$ cat src/rtl/prefetch_buffer_if.sv
// prefetch_buffer_if: instruction-memory fetch bus and core-side stream.
// master = prefetch buffer side, slave = memory/core environment side.
interface prefetch_buffer_if;
   logic        imem_req;
   logic [31:0] imem_addr;
   logic        imem_gnt;
   logic        imem_rvalid;
   logic [31:0] imem_rdata;
   logic        instr_valid;
   logic [31:0] instr;
   logic [31:0] instr_pc;
   logic        instr_ready;
   logic        redirect_valid;
   logic [31:0] redirect_pc;
   logic        misalign_err;

   modport master (
      output imem_req, imem_addr,
      input  imem_gnt, imem_rvalid, imem_rdata,
      output instr_valid, instr, instr_pc,
      input  instr_ready, redirect_valid, redirect_pc,
      output misalign_err
   );

   modport slave (
      input  imem_req, imem_addr,
      output imem_gnt, imem_rvalid, imem_rdata,
      input  instr_valid, instr, instr_pc,
      output instr_ready, redirect_valid, redirect_pc,
      input  misalign_err
   );
endinterface

$ cat src/rtl/prefetch_buffer.sv
// prefetch_buffer: sequential instruction prefetch with a {pc,instr} FIFO.
// Ports: clk, n_rst (async low), bus (prefetch_buffer_if.master).
// PREFETCH_ALIGN_CHECK_EN: flag misaligned redirect targets in misalign_err.
module prefetch_buffer #(
   parameter int unsigned DEPTH    = 4,
   parameter logic [31:0] RESET_PC = 32'h0000_0000
) (
   input logic               clk,
   input logic               n_rst,
   prefetch_buffer_if.master bus
);

   localparam int unsigned AW = $clog2(DEPTH);
   localparam int unsigned CW = AW + 1;

   typedef logic [CW-1:0] cnt_t;

   logic          started_q, started_d;
   logic [31:0]   fetch_pc_q, fetch_pc_d;
   logic [31:0]   resp_pc_q, resp_pc_d;
   cnt_t          occ_q, occ_d;
   cnt_t          outst_q, outst_d;
   cnt_t          disc_q, disc_d;
   logic [AW-1:0] rd_ptr_q, rd_ptr_d;
   logic [AW-1:0] wr_ptr_q, wr_ptr_d;
   logic          mis_q, mis_d;
   logic [31:0]   pc_mem_q  [DEPTH];
   logic [31:0]   ins_mem_q [DEPTH];

   logic          flush;
   logic [31:0]   tgt_pc;
   logic [CW:0]   budget;
   logic          req;
   logic          fire;
   logic          keep;
   logic          push;
   logic          pop;

   always_comb begin
      flush  = bus.redirect_valid;
      tgt_pc = bus.redirect_pc & 32'hFFFF_FFFC;
      // Slots already promised (buffered + in flight) bound new requests,
      // so a returning word always has a FIFO entry waiting for it.
      budget = {1'b0, occ_q} + {1'b0, outst_q};
      req    = started_q & ~flush & (budget < (CW+1)'(DEPTH));
      fire   = req & bus.imem_gnt;
      keep   = bus.imem_rvalid & (disc_q == '0);
      push   = keep & ~flush;
      pop    = (occ_q != '0) & bus.instr_ready & ~flush;
   end

   always_comb begin
      started_d  = 1'b1;
      fetch_pc_d = fetch_pc_q;
      resp_pc_d  = resp_pc_q;
      occ_d      = occ_q;
      rd_ptr_d   = rd_ptr_q;
      wr_ptr_d   = wr_ptr_q;
      outst_d    = outst_q + cnt_t'(fire) - cnt_t'(bus.imem_rvalid);
      disc_d     = disc_q;
      if (flush) begin
         fetch_pc_d = tgt_pc;
         resp_pc_d  = tgt_pc;
         occ_d      = '0;
         rd_ptr_d   = '0;
         wr_ptr_d   = '0;
         // Everything still in flight is stale, including a word
         // arriving right now.
         disc_d     = outst_q - cnt_t'(bus.imem_rvalid);
      end else begin
         if (fire) fetch_pc_d = fetch_pc_q + 32'd4;
         if (push) begin
            resp_pc_d = resp_pc_q + 32'd4;
            wr_ptr_d  = wr_ptr_q + 1'b1;
         end
         if (pop) rd_ptr_d = rd_ptr_q + 1'b1;
         occ_d = occ_q + cnt_t'(push) - cnt_t'(pop);
         if (bus.imem_rvalid && disc_q != '0) disc_d = disc_q - 1'b1;
      end
   end

   always_comb begin
`ifdef PREFETCH_ALIGN_CHECK_EN
      mis_d = mis_q | (flush & (bus.redirect_pc[1:0] != 2'b00));
`else
      mis_d = 1'b0;
`endif
   end

   always_ff @(posedge clk or negedge n_rst) begin
      if (!n_rst) begin
         started_q  <= 1'b0;
         fetch_pc_q <= RESET_PC;
         resp_pc_q  <= RESET_PC;
         occ_q      <= '0;
         outst_q    <= '0;
         disc_q     <= '0;
         rd_ptr_q   <= '0;
         wr_ptr_q   <= '0;
         mis_q      <= 1'b0;
      end else begin
         started_q  <= started_d;
         fetch_pc_q <= fetch_pc_d;
         resp_pc_q  <= resp_pc_d;
         occ_q      <= occ_d;
         outst_q    <= outst_d;
         disc_q     <= disc_d;
         rd_ptr_q   <= rd_ptr_d;
         wr_ptr_q   <= wr_ptr_d;
         mis_q      <= mis_d;
      end
   end

   always_ff @(posedge clk or negedge n_rst) begin
      if (!n_rst) begin
         for (int i = 0; i < int'(DEPTH); i++) begin
            pc_mem_q[i]  <= '0;
            ins_mem_q[i] <= '0;
         end
      end else if (push) begin
         pc_mem_q[wr_ptr_q]  <= resp_pc_q;
         ins_mem_q[wr_ptr_q] <= bus.imem_rdata;
      end
   end

   assign bus.imem_req     = req;
   assign bus.imem_addr    = fetch_pc_q;
   assign bus.instr_valid  = (occ_q != '0);
   assign bus.instr        = ins_mem_q[rd_ptr_q];
   assign bus.instr_pc     = pc_mem_q[rd_ptr_q];
   assign bus.misalign_err = mis_q;

   a_no_push_full : assert property (
      @(posedge clk) disable iff (!n_rst)
      !(push && occ_q == cnt_t'(DEPTH))
   );

   a_no_orphan_rsp : assert property (
      @(posedge clk) disable iff (!n_rst)
      !(bus.imem_rvalid && outst_q == '0)
   );

endmodule

$ cat src/flat_wrapper.sv
// flat-port wrapper written by rule: the top's interface ports become plain ports
module prefetch_buffer_flat 
#(
   parameter int unsigned DEPTH    = 4,
   parameter logic [31:0] RESET_PC = 32'h0000_0000
)
  (clk, n_rst, bus_imem_req, bus_imem_addr, bus_imem_gnt, bus_imem_rvalid, bus_imem_rdata, bus_instr_valid, bus_instr, bus_instr_pc, bus_instr_ready, bus_redirect_valid, bus_redirect_pc, bus_misalign_err);
  prefetch_buffer_if bus_i ();
  input logic clk;
  input logic n_rst;
  output wire logic [$bits(bus_i.imem_req)-1:0] bus_imem_req;
  output wire logic [$bits(bus_i.imem_addr)-1:0] bus_imem_addr;
  input wire logic [$bits(bus_i.imem_gnt)-1:0] bus_imem_gnt;
  input wire logic [$bits(bus_i.imem_rvalid)-1:0] bus_imem_rvalid;
  input wire logic [$bits(bus_i.imem_rdata)-1:0] bus_imem_rdata;
  output wire logic [$bits(bus_i.instr_valid)-1:0] bus_instr_valid;
  output wire logic [$bits(bus_i.instr)-1:0] bus_instr;
  output wire logic [$bits(bus_i.instr_pc)-1:0] bus_instr_pc;
  input wire logic [$bits(bus_i.instr_ready)-1:0] bus_instr_ready;
  input wire logic [$bits(bus_i.redirect_valid)-1:0] bus_redirect_valid;
  input wire logic [$bits(bus_i.redirect_pc)-1:0] bus_redirect_pc;
  output wire logic [$bits(bus_i.misalign_err)-1:0] bus_misalign_err;
  assign bus_imem_req = bus_i.imem_req;
  assign bus_imem_addr = bus_i.imem_addr;
  assign bus_i.imem_gnt = bus_imem_gnt;
  assign bus_i.imem_rvalid = bus_imem_rvalid;
  assign bus_i.imem_rdata = bus_imem_rdata;
  assign bus_instr_valid = bus_i.instr_valid;
  assign bus_instr = bus_i.instr;
  assign bus_instr_pc = bus_i.instr_pc;
  assign bus_i.instr_ready = bus_instr_ready;
  assign bus_i.redirect_valid = bus_redirect_valid;
  assign bus_i.redirect_pc = bus_redirect_pc;
  assign bus_misalign_err = bus_i.misalign_err;
  prefetch_buffer #(.DEPTH(DEPTH), .RESET_PC(RESET_PC)) u_core (.clk(clk), .n_rst(n_rst), .bus(bus_i));
endmodule
$ cat config.mk
export PLATFORM = asap7
export DESIGN_NAME = prefetch_buffer_flat
export DESIGN_NICKNAME = d
export VERILOG_FILES = /design/src/rtl/prefetch_buffer_if.sv /design/src/rtl/prefetch_buffer.sv /design/src/flat_wrapper.sv
export SDC_FILE = /design/constraint.sdc
export NUM_CORES = 1
export LEC_CHECK = 0
export BUFFER_PORTS_ARGS = -buffer_cell BUFx3_ASAP7_75t_R
export CAP_MARGIN = 40
export CORE_MARGIN = 3
export CORE_UTILIZATION = 40
export CORNER = WC
export DETAILED_ROUTE_END_ITERATION = 7
export HOLD_SLACK_MARGIN = 15.0
export PLACE_DENSITY = 0.67
export SETUP_SLACK_MARGIN = 15.0
export SLEW_MARGIN = 25
export SYNTH_ARGS = -nofsm -noshare
export SYNTH_HDL_FRONTEND = slang
export SYNTH_SLANG_ARGS = --single-unit
$ cat constraint.sdc
# times in ps, capacitances in fF
create_clock -name clk -period 660 [get_ports clk]
set_input_delay 165 -clock clk [delete_from_list [all_inputs] [get_ports clk]]
set_output_delay 165 -clock clk [all_outputs]
set_load 2 [all_outputs]
==> impl_metrics.ini, run 1 <==
[outcome]
outcome = complete, no violations

[drt]
drt-m2-wl_mm = 2.21
wl_m3_mm = 2.74
post_drt_wl_per_cell_um = 2.45
routed_wirelength_mm = 5.82
antenna_left = 0
firstDrtPassIters = 4
drtIter0Drc = 377
drc = 0
wl_m4_um = 756
vias = 17500
viasPerCell = 7.36

[cts]
clk_pin_slew_ps = 23
cts_tree = built
cts_sinks = 322
cts_root_buffer = BUFx8
clk_path_buf_depth = 3
insertion_delay_ps = 131
cts_max_level = 1
cts_inserted_buffers = 20

[sta]
fin_skew_ps = 14.6
worst_slew_pin_slew_ps = 239
slew_headroom_pct = 25.2
fin_ws_ps = 15.2
min_period_over_period_pct = 97.7
period_minus_slack_ps = 645
maxSlewViolCount = 0
clock.fmax_mhz = 1550
hold_violations = 0
setup_viol = 0
rsz0062_at_grt = true

[critical_path]
ff2ff_path_depth = 6
crit_required_ps = 495
cp-end-kind = output pin
crit_arrival_ps = 480
rr_startpoint = u_core.bus.imem_addr[4]$_DFFE_PN0P_
crit_type = register to output pin
cp-start-kind = register
crit_buf_inv = 4
reg2reg_setup_slack_ps = 109
critPathMaxFanout = 14
cp_slowest_stage_delay_ps = 93
crit_chain = BUFx6f -> BUFx10 -> BUFx12f -> OA211x2 -> AO21x1 -> BUFx3
cp_slowest_cell = DFFASRHQNx1
reg2reg_to = u_core.bus.imem_addr[25]$_DFFE_PN0P_
cp_top_family = buffers and inverters

[pwr]
pwr-share-clk_pct = 19.7
p_leak_nw = 3110
p_switching_w = 0.000601
irDropWorstVdd_v = 0.00268
p_per_area_nw_per_um2 = 6060
combPwrFrac_pct = 44.2
switching_share_pct = 33.8
p_seq_share_pct = 36.1
p_int_w = 0.00117
power_w = 0.00178

[placed_design]
dp_hpwl_mm = 3.92
portBuffers = 161
gp_congestion = 0.540
dpl_worst_slack_ps = 67.6

[yosys]
synth_seq_cells = 322
synthCells = 1744
yosysMostFrequentCell = DFFASRHQNx1
synthXorXnorAreaFrac_pct = 2.11
ys_types = 42
yosys.area_share.adder_pct = 0.163
synthDominantCellAreaShare_pct = 48.6
synth-seq-area-share_pct = 48.6
synthFlopType = DFFASRHQNx1
synth_comb_area_leader = compound AO/OA/AOI/OAI gates
syn_area_per_cell_um2 = 0.144
synth_common_cells = 322 x DFFASRHQNx1, 279 x AO21x1, 173 x NOR2x1
async_flop_share_pct = 100
yosysWarnings = 1
syn_area_um2 = 251
synth.largest_area_cell = DFFASRHQNx1
ys_top_cells_by_area = DFFASRHQNx1 49%, AO21x1 9.7%, NOR2x1 6.0%
synth_simple_gate_area_share_pct = 19.5
synth-compound-area-share_pct = 22.6

[worst_hold_path]
hold_path.class = input pin to async pin

[finish]
antennaDiodeCount = 0
nets = 2249
fillers = 3011
fin_util_pct = 47.7
post_route_cells_drive_above_1_share_pct = 27.2
syn2layout_area_growth_pct = 16.7

[global_route]
grt_use_total_pct = 7.00
first_global_vias = 15200
grt_pass1_wl_mm = 8.83
grt_max_degree = 71
grt_overflow_total = 0

[run]
drv_cap = 0

[floorplan]
core_um2 = 614
initial_core_util_pct = 40.9
die_area_um2 = 965
io_pins = 169
die-height_um = 31.1
die_x_um = 31.1
placementRows = 91
cells by family after synthesis:
group | count (synthesis)
AND/OR/NAND/NOR | 538
flip-flops | 322
adder cells (fa/ha/maj) | 2
other | 2
XOR/XNOR | 33
AO/OA/AOI/OAI | 557
buffers and inverters | 290
what timing repair did:
item | 4_1_cts | 5_1_grt
resized for setup | 33 | 29
setup buffers | 6 | 1
endpoints found under the setup margin | 61 | 61
hold buffers | 0 | 0
gates cloned | 7 | 4
endpoints found under the hold margin | 0 | 0
power by group through the flow:
stage | clock network [W] | logic (W) | registers (W)
final | 0.000350 | 0.000786 | 0.000641
after detailed placement | 0 | 0.000742 | 0.000650
after CTS | 0.000355 | 0.000772 | 0.000641
after global routing | 0.000368 | 0.000833 | 0.000648
after floorplan | 0 | 0.000529 | 0.000633
after global placement | 0 | 0.000736 | 0.000648
flip-flops by register name, summed over array words and instances (netlist names):
signal / cells
u_core.started_q: 1
u_core.wr_ptr_q: 2
u_core.ins_mem_q: 128
u_core.pc_mem_q: 120
u_core.rd_ptr_q: 2
u_core.disc_q: 3
u_core.occ_q: 3
u_core.bus.imem_addr: 30
u_core.resp_pc_q: 30
u_core.outst_q: 3
layout make-up:
class | instances | area (um2) | share of cell area (%)
tap | 182 | 5.31 | 1.81
clock inverter | 5 | 0.437 | 0.149
timing repair buffer | 233 | 25.3 | 8.64
timing repair inverter | 1 | 0.0875 | 0.0298
multi-input combinational | 1130 | 112 | 38.1
sequential | 322 | 122 | 41.6
clock buffer | 31 | 7.70 | 2.63
tie | 328 | 14.3 | 4.89
inverter | 141 | 6.28 | 2.14
metrics by stage:
stage,setup TNS [ps],area (um2),instances,hold WS (ps)
after global placement,0,279,2311,84.5
final,0,293,2373,23.6
after detailed placement,0,279,2315,85.3
after CTS,0,290,2364,23.8
after floorplan,0,265,2070,81.8
after global routing,-1.57,293,2373,16.7
per-layer routing:
metal | vias to the layer above | track usage [%] | share of wire, %
M7 | - | 0 | 0
M6 | 0 | 0 | 0
M5 | 0 | 1.05 | 2.1
M4 | 109 | 2.81 | 13
M3 | 1084 | 13.6 | 47
M2 | 9940 | 16.7 | 38
M1 | 6341 | - | -
worst max path at each step:
stage,startpoint,end,slack [ps],cells past startpoint
floorplan,bus_imem_rvalid,u_core.occ_q[2]$_DFF_PN0_,64,9
global placement,bus_redirect_valid,u_core.pc_mem_q[6]$_DFFE_PN0P_,72,6
detailed placement,bus_redirect_valid,u_core.pc_mem_q[6]$_DFFE_PN0P_,68,6
CTS,u_core.rd_ptr_q[0]$_DFFE_PN0P_,bus_instr[25],7,6
global route,u_core.rd_ptr_q[0]$_DFFE_PN0P_,bus_instr_pc[2],-1,6
finish,u_core.rd_ptr_q[0]$_DFFE_PN0P_,bus_instr_pc[18],15,6
cell usage in the layout (no fill, tap or decap), types with 31 or more instances in the layout:
cell type and count:
AND2x2 90, AO21x1 279, AOI21x1 62, BUFx3 168, DFFASRHQNx1 322, INVx1 138
NAND2x1 132, NOR2x1 171, OA211x2 67, OA21x2 73, OAI21x1 41, OR2x2 41
OR4x1 31, TIEHIx1 323
worst reg2reg max path, stage by stage, from the launching register on:
cell and delay (ps):
DFFASRHQNx1 113, OR5x1 115, OR4x2 87, BUFx2 58
OR4x1 79, AND2x2 38, AO221x1 46
Power figures use the tool's default switching activity.
==> run 2, diff against run 1 <==
--- a/config.mk
+++ b/config.mk
@@ -7,6 +7,7 @@
 export LEC_CHECK = 0
 export BUFFER_PORTS_ARGS = -buffer_cell BUFx3_ASAP7_75t_R
 export CAP_MARGIN = 40
+export CORE_ASPECT_RATIO = 1.5
 export CORE_MARGIN = 3
 export CORE_UTILIZATION = 40
 export CORNER = WC
==> run 2 against run 1 <==
  * Final area decreased by 1.3%
  * Final cell count rose by 0.80%
  * Die area up 0.64%
  * Sequential share of layout area is 0.53 points higher
  * Power is 3.3% lower
  * Routed wire length shrank 0.52%
==> impl_metrics.ini, run 2 (synthesis results as in run 1) <==
[floorplan]
initial_core_util_pct = 40.7
io_pins = 169
core_um2 = 617
die_x_um = 26.5
die-height_um = 36.7
placementRows = 112
die_area_um2 = 971

[cts]
cts_inserted_buffers = 19
cts_hold_buf = 0
clk_path_buf_depth = 3
cts_tree = built
cts_max_level = 1
cts_root_buffer = BUFx8
clk_pin_slew_ps = 23
cts_sinks = 322
insertion_delay_ps = 129
post-cts-setup-buffers = 0

[sta]
hold_violations = 0
worst_slew_pin_slew_ps = 225
rsz0062_at_grt = true
slew_headroom_pct = 29.6
min_period_over_period_pct = 97.9
fin_skew_ps = 11.8
setup_viol = 0
period_minus_slack_ps = 646
holdWs_ps = 22.7
maxSlewViolCount = 0
clock.fmax_mhz = 1550

[finish]
top_register = u_core.ins_mem_q
layout_commonest_cell = TIEHIx1
largest_registers = u_core.ins_mem_q (128), u_core.pc_mem_q (120)
regArea_um2 = 122
largest_reg_flops = 128
nets = 2228
final_cell_mix = 323 x TIEHIx1, 322 x DFFASRHQNx1, 279 x AO21x1
fin_area_um2 = 290
fillers = 3031
antennaDiodeCount = 0
multi_input_area_um2 = 112
post_route_cells_drive_above_1_share_pct = 26.3
syn2layout_area_growth_pct = 15.3

[pwr]
p_leak_nw = 2980
p_per_area_nw_per_um2 = 5930
power_w = 0.00172
irDropWorstVdd_v = 0.00264

[critical_path]
cp_slowest_cell = DFFASRHQNx1
cp_slowest_stage_delay_ps = 104
crit_chain = BUFx6f -> BUFx8 -> OA211x2 -> AO21x1 -> BUFx3
crit_required_ps = 495
cp-start-kind = register
cp_top_family = buffers and inverters
reg2reg_to = u_core.resp_pc_q[31]$_DFFE_PN0P_
cp-end-kind = output pin
ff2ff_path_depth = 5
rr_startpoint = u_core.resp_pc_q[5]$_DFFE_PN0P_
critPathMaxFanout = 20
crit_type = register to output pin
crit_buf_inv = 3
crit_arrival_ps = 481
reg2reg_setup_slack_ps = 115

[run]
drv_cap = 0

[drt]
viasPerCell = 7.08
post_drt_wl_per_cell_um = 2.42
antenna_left = 0
drtIter0Drc = 359
drc = 0
vias = 16900
routed_wirelength_mm = 5.79
firstDrtPassIters = 4

[placed_design]
dp_hpwl_mm = 3.94
gp_congestion = 0.556
portBuffers = 161
dpl_cell_area_um2 = 280

[worst_hold_path]
hold_path.class = input pin to async pin

[global_route]
first_global_vias = 15400
grt_overflow_total = 0
grt_pass1_wl_mm = 8.83
grt_use_total_pct = 6.92
grt_max_degree = 79

[outcome]
outcome = complete, no violations
## run 2: report_power, final
| part | internal (W) | total (W) | switching [W] |
|---|---|---|---|
| clock | 0.000170 | 0.000331 | 0.000162 |
| sequential | 0.000558 | 0.000641 | 0.0000823 |
| combinational | 0.000392 | 0.000746 | 0.000352 |
## run 2: timing repair
action,4_1_cts,5_1_grt
pin swaps,0,9
cloned,2,1
setup endpoints to repair,62,58
resized for setup,30,2
## run 2: layer usage
layer	track usage [%]	up-vias	part of all wire [%]	wire [um]
M7	0	-	0	0
M6	0	0	0	0
M5	0.942	0	1.7	99
M4	2.90	89	12	712
M3	14.1	934	49	2850
M2	15.7	9624	37	2130
M1	-	6297	-	-
## run 2: layout make-up
cell class                      instances  area share, %
Clock buffer                           26           2.29
Clock inverter                          7          0.342
Inverter                              141           2.16
Multi-Input combinational cell       1130           38.5
Sequential cell                       322           42.2
Tap cell                              224           2.26
Tie cell                              328           4.95
Timing Repair Buffer                  214           7.30
## run 2: worst max-delay path by stage
| stage | to | from | cells past startpoint |
|---|---|---|---|
| 6_report | bus_instr_pc[3] | u_core.rd_ptr_q[0]$_DFFE_PN0P_ | 5 |
| 3_3_place_gp | u_core.occ_q[2]$_DFF_PN0_ | bus_redirect_valid | 9 |
| 5_1_grt | bus_instr_pc[17] | u_core.rd_ptr_q[0]$_DFFE_PN0P_ | 5 |
| 2_1_floorplan | u_core.occ_q[2]$_DFF_PN0_ | bus_imem_rvalid | 9 |
| 4_1_cts | bus_instr_pc[17] | u_core.rd_ptr_q[0]$_DFFE_PN0P_ | 6 |
| 3_5_place_dp | u_core.occ_q[2]$_DFF_PN0_ | bus_redirect_valid | 9 |
## run 2: stage by stage
stage / setup TNS, ps / util [%] / setup WS (ps) / cells
after global routing: -0.270 / 46.9 / -0.238 / 2392
after CTS: 0 / 46.8 / 8.71 / 2389
after global placement: 0 / 45.3 / 72.2 / 2354
final: 0 / 46.9 / 13.8 / 2392
after floorplan: 0 / - / 64.0 / 2070
after detailed placement: 0 / 45.3 / 64.9 / 2354
## run 2: worst register-to-register path, stage delays in order (launching register included)
cell and delay (ps):
DFFASRHQNx1 134, OR5x1 107, OR3x2 97, OR3x1 84, OA211x2 60, AO221x1 48
==> run 3, diff against run 2 <==
--- a/config.mk
+++ b/config.mk
@@ -14,7 +14,6 @@
 export DETAILED_ROUTE_END_ITERATION = 7
 export HOLD_SLACK_MARGIN = 15.0
 export PLACE_DENSITY = 0.67
-export SETUP_SLACK_MARGIN = 15.0
 export SLEW_MARGIN = 25
 export SYNTH_ARGS = -nofsm -noshare
 export SYNTH_HDL_FRONTEND = slang
==> constraint.sdc (replaced) <==
# times in ps, capacitances in fF
create_clock -name clk -period 650 [get_ports clk]
set_input_delay 162.5 -clock clk [delete_from_list [all_inputs] [get_ports clk]]
set_output_delay 162.5 -clock clk [all_outputs]
set_load 2 [all_outputs]
==> run 3 against run 2 <==
  * Die area did not move
  * Utilization rose by 0.38 points
  * Count of clock-buffer cells in the layout unchanged
  * Hold slack gained 3.9 ps
  * Sequential cell count unchanged
  * Highest routed layer unchanged
  * Combinational power increased by 3.8%
  * Power is 2.6% higher
  * Final area is 0.82% higher
  * Routed wire length increased by 2.9%
==> impl_metrics.ini, run 3 (synthesis results as in run 1) <==
[outcome]
outcome = complete, no violations

[critical_path]
cp-startpoint = u_core.rd_ptr_q[0]$_DFFE_PN0P_
rr_startpoint = u_core.bus.imem_addr[5]$_DFFE_PN0P_
crit_type = register to output pin
cp-end-kind = output pin
crit_chain = BUFx6f -> BUFx16f -> NAND2x1 -> OA211x2 -> AO21x1 -> BUFx3
cp-start-kind = register
cp-endpoint = bus_instr[24]
crit_required_ps = 488
cp_slowest_stage_delay_ps = 94
reg2reg_setup_slack_ps = 101
critPathMaxFanout = 48
crit_arrival_ps = 480
ff2ff_path_depth = 6
cp_slowest_cell = DFFASRHQNx1
reg2reg_to = u_core.bus.imem_addr[25]$_DFFE_PN0P_

[floorplan]
die_area_um2 = 971
initial_core_util_pct = 40.7
die-height_um = 36.7
core_um2 = 617
io_pins = 169
die_x_um = 26.5
placementRows = 112

[sta]
clock.fmax_mhz = 1560
slew_headroom_pct = 37.4
rsz0062_at_grt = true
min_period_over_period_pct = 98.9
finalSetupTns_ps = 0
setup_viol = 0
fin_skew_ps = 13.9
period_minus_slack_ps = 643
fin_ws_ps = 7.47
hold_violations = 0
maxSlewViolCount = 0
worst_slew_pin_slew_ps = 200

[drt]
post_drt_wl_per_cell_um = 2.47
drc = 0
antenna_left = 0
viasPerCell = 7.14
vias = 17200
firstDrtPassIters = 4
routed_wirelength_mm = 5.96
drtIter0Drc = 338

[cts]
insertion_delay_ps = 130
clk_pin_slew_ps = 24
cts_tree = built
cts_root_buffer = BUFx8
clk_path_buf_depth = 3
cts_sinks = 322
cts_max_level = 1
cts_hold_buf = 0
cts_inserted_buffers = 19

[placed_design]
dp_hpwl_mm = 4.06
gp_congestion = 0.555
portBuffers = 161
dpl_worst_slack_ps = 62.0

[pwr]
irDropWorstVdd_v = 0.00270
p_seq_share_pct = 36.9
switching_share_pct = 34.7
p_int_w = 0.00115
p_switching_w = 0.000612
power_w = 0.00176
combPwrFrac_pct = 43.9
p_leak_nw = 3070
pwr-share-clk_pct = 19.2
p_per_area_nw_per_um2 = 6040

[finish]
largest_registers = u_core.ins_mem_q (128), u_core.pc_mem_q (120)
syn2layout_area_growth_pct = 16.2
top_register = u_core.ins_mem_q
fillers = 3095
final_cell_mix = 323 x TIEHIx1, 322 x DFFASRHQNx1, 279 x AO21x1
largest_reg_flops = 128
layout_commonest_cell = TIEHIx1
antennaDiodeCount = 0
post_route_cells_drive_above_1_share_pct = 27.0
nets = 2250

[global_route]
grt_pass1_wl_mm = 8.86
grt_overflow_total = 0
grt_use_total_pct = 6.93
first_global_vias = 15700
grt_max_degree = 84

[run]
drv_cap = 0

[worst_hold_path]
hold_path.class = input pin to async pin
==> run 3: power groups by stage <==
stage	sequential [W]	combinational, W	clock (W)
finish	0.000650	0.000774	0.000338
global route	0.000657	0.000823	0.000358
CTS	0.000651	0.000763	0.000345
detailed placement	0.000661	0.000754	0
global placement	0.000658	0.000750	0
floorplan	0.000643	0.000538	0
==> run 3: worst min path at each step <==
stage | start | end | slack, ps | cells past startpoint
after floorplan | u_core.pc_mem_q[37]$_DFFE_PN0P_ | u_core.pc_mem_q[37]$_DFFE_PN0P_ | 82 | 1
after global placement | u_core.pc_mem_q[47]$_DFFE_PN0P_ | u_core.pc_mem_q[47]$_DFFE_PN0P_ | 84 | 1
after detailed placement | u_core.pc_mem_q[46]$_DFFE_PN0P_ | u_core.pc_mem_q[46]$_DFFE_PN0P_ | 85 | 1
after CTS | n_rst | u_core.pc_mem_q[107]$_DFFE_PN0P_ | 32 | 1
after global routing | n_rst | u_core.pc_mem_q[107]$_DFFE_PN0P_ | 18 | 1
final | n_rst | u_core.pc_mem_q[41]$_DFFE_PN0P_ | 27 | 1
==> run 3: what timing repair did <==
item,CTS,global route
endpoints found under the hold margin,0,0
setup buffers,2,2
endpoints found under the setup margin,62,62
gates cloned,0,6
resized for setup,14,21
==> run 3: worst max-delay path, delay by kind of cell, from the launching register on <==
kind | cells | cell delay, ps
DFF | 1 | 94
AOI/OAI and AO/OA | 2 | 92
buffers and inverters | 3 | 128
and+or+nand+nor | 1 | 19
==> run 3: stage by stage <==
step,hold slack [ps],util [%],instances,cell area [um2]
after floorplan,81.8,-,2070,265
after global placement,84.4,45.6,2370,281
after detailed placement,85.3,45.6,2370,281
after CTS,32.5,46.9,2405,290
after global routing,17.8,47.3,2414,292
final,26.6,47.3,2414,292
==> run 3: layout make-up <==
| type | instances | area (um2) | share of cell area (%) |
|---|---|---|---|
| clock buffer | 26 | 6.71 | 2.30 |
| clock inverter | 7 | 0.787 | 0.270 |
| inverter | 141 | 6.28 | 2.15 |
| multi-input combinational | 1130 | 111 | 38.2 |
| sequential | 322 | 122 | 41.8 |
| tap | 224 | 6.53 | 2.24 |
| tie | 328 | 14.3 | 4.91 |
| timing repair buffer | 235 | 23.6 | 8.10 |
| timing repair inverter | 1 | 0.0729 | 0.0250 |
==> run 3: routing by layer <==
layer | up-vias | GRT usage [%] | wire [um]
M7 | - | 0 | 0
M6 | 0 | 0 | 0
M5 | 0 | 1.09 | 120
M4 | 91 | 2.85 | 721
M3 | 954 | 14.3 | 3010
M2 | 9845 | 15.4 | 2100
M1 | 6341 | - | -
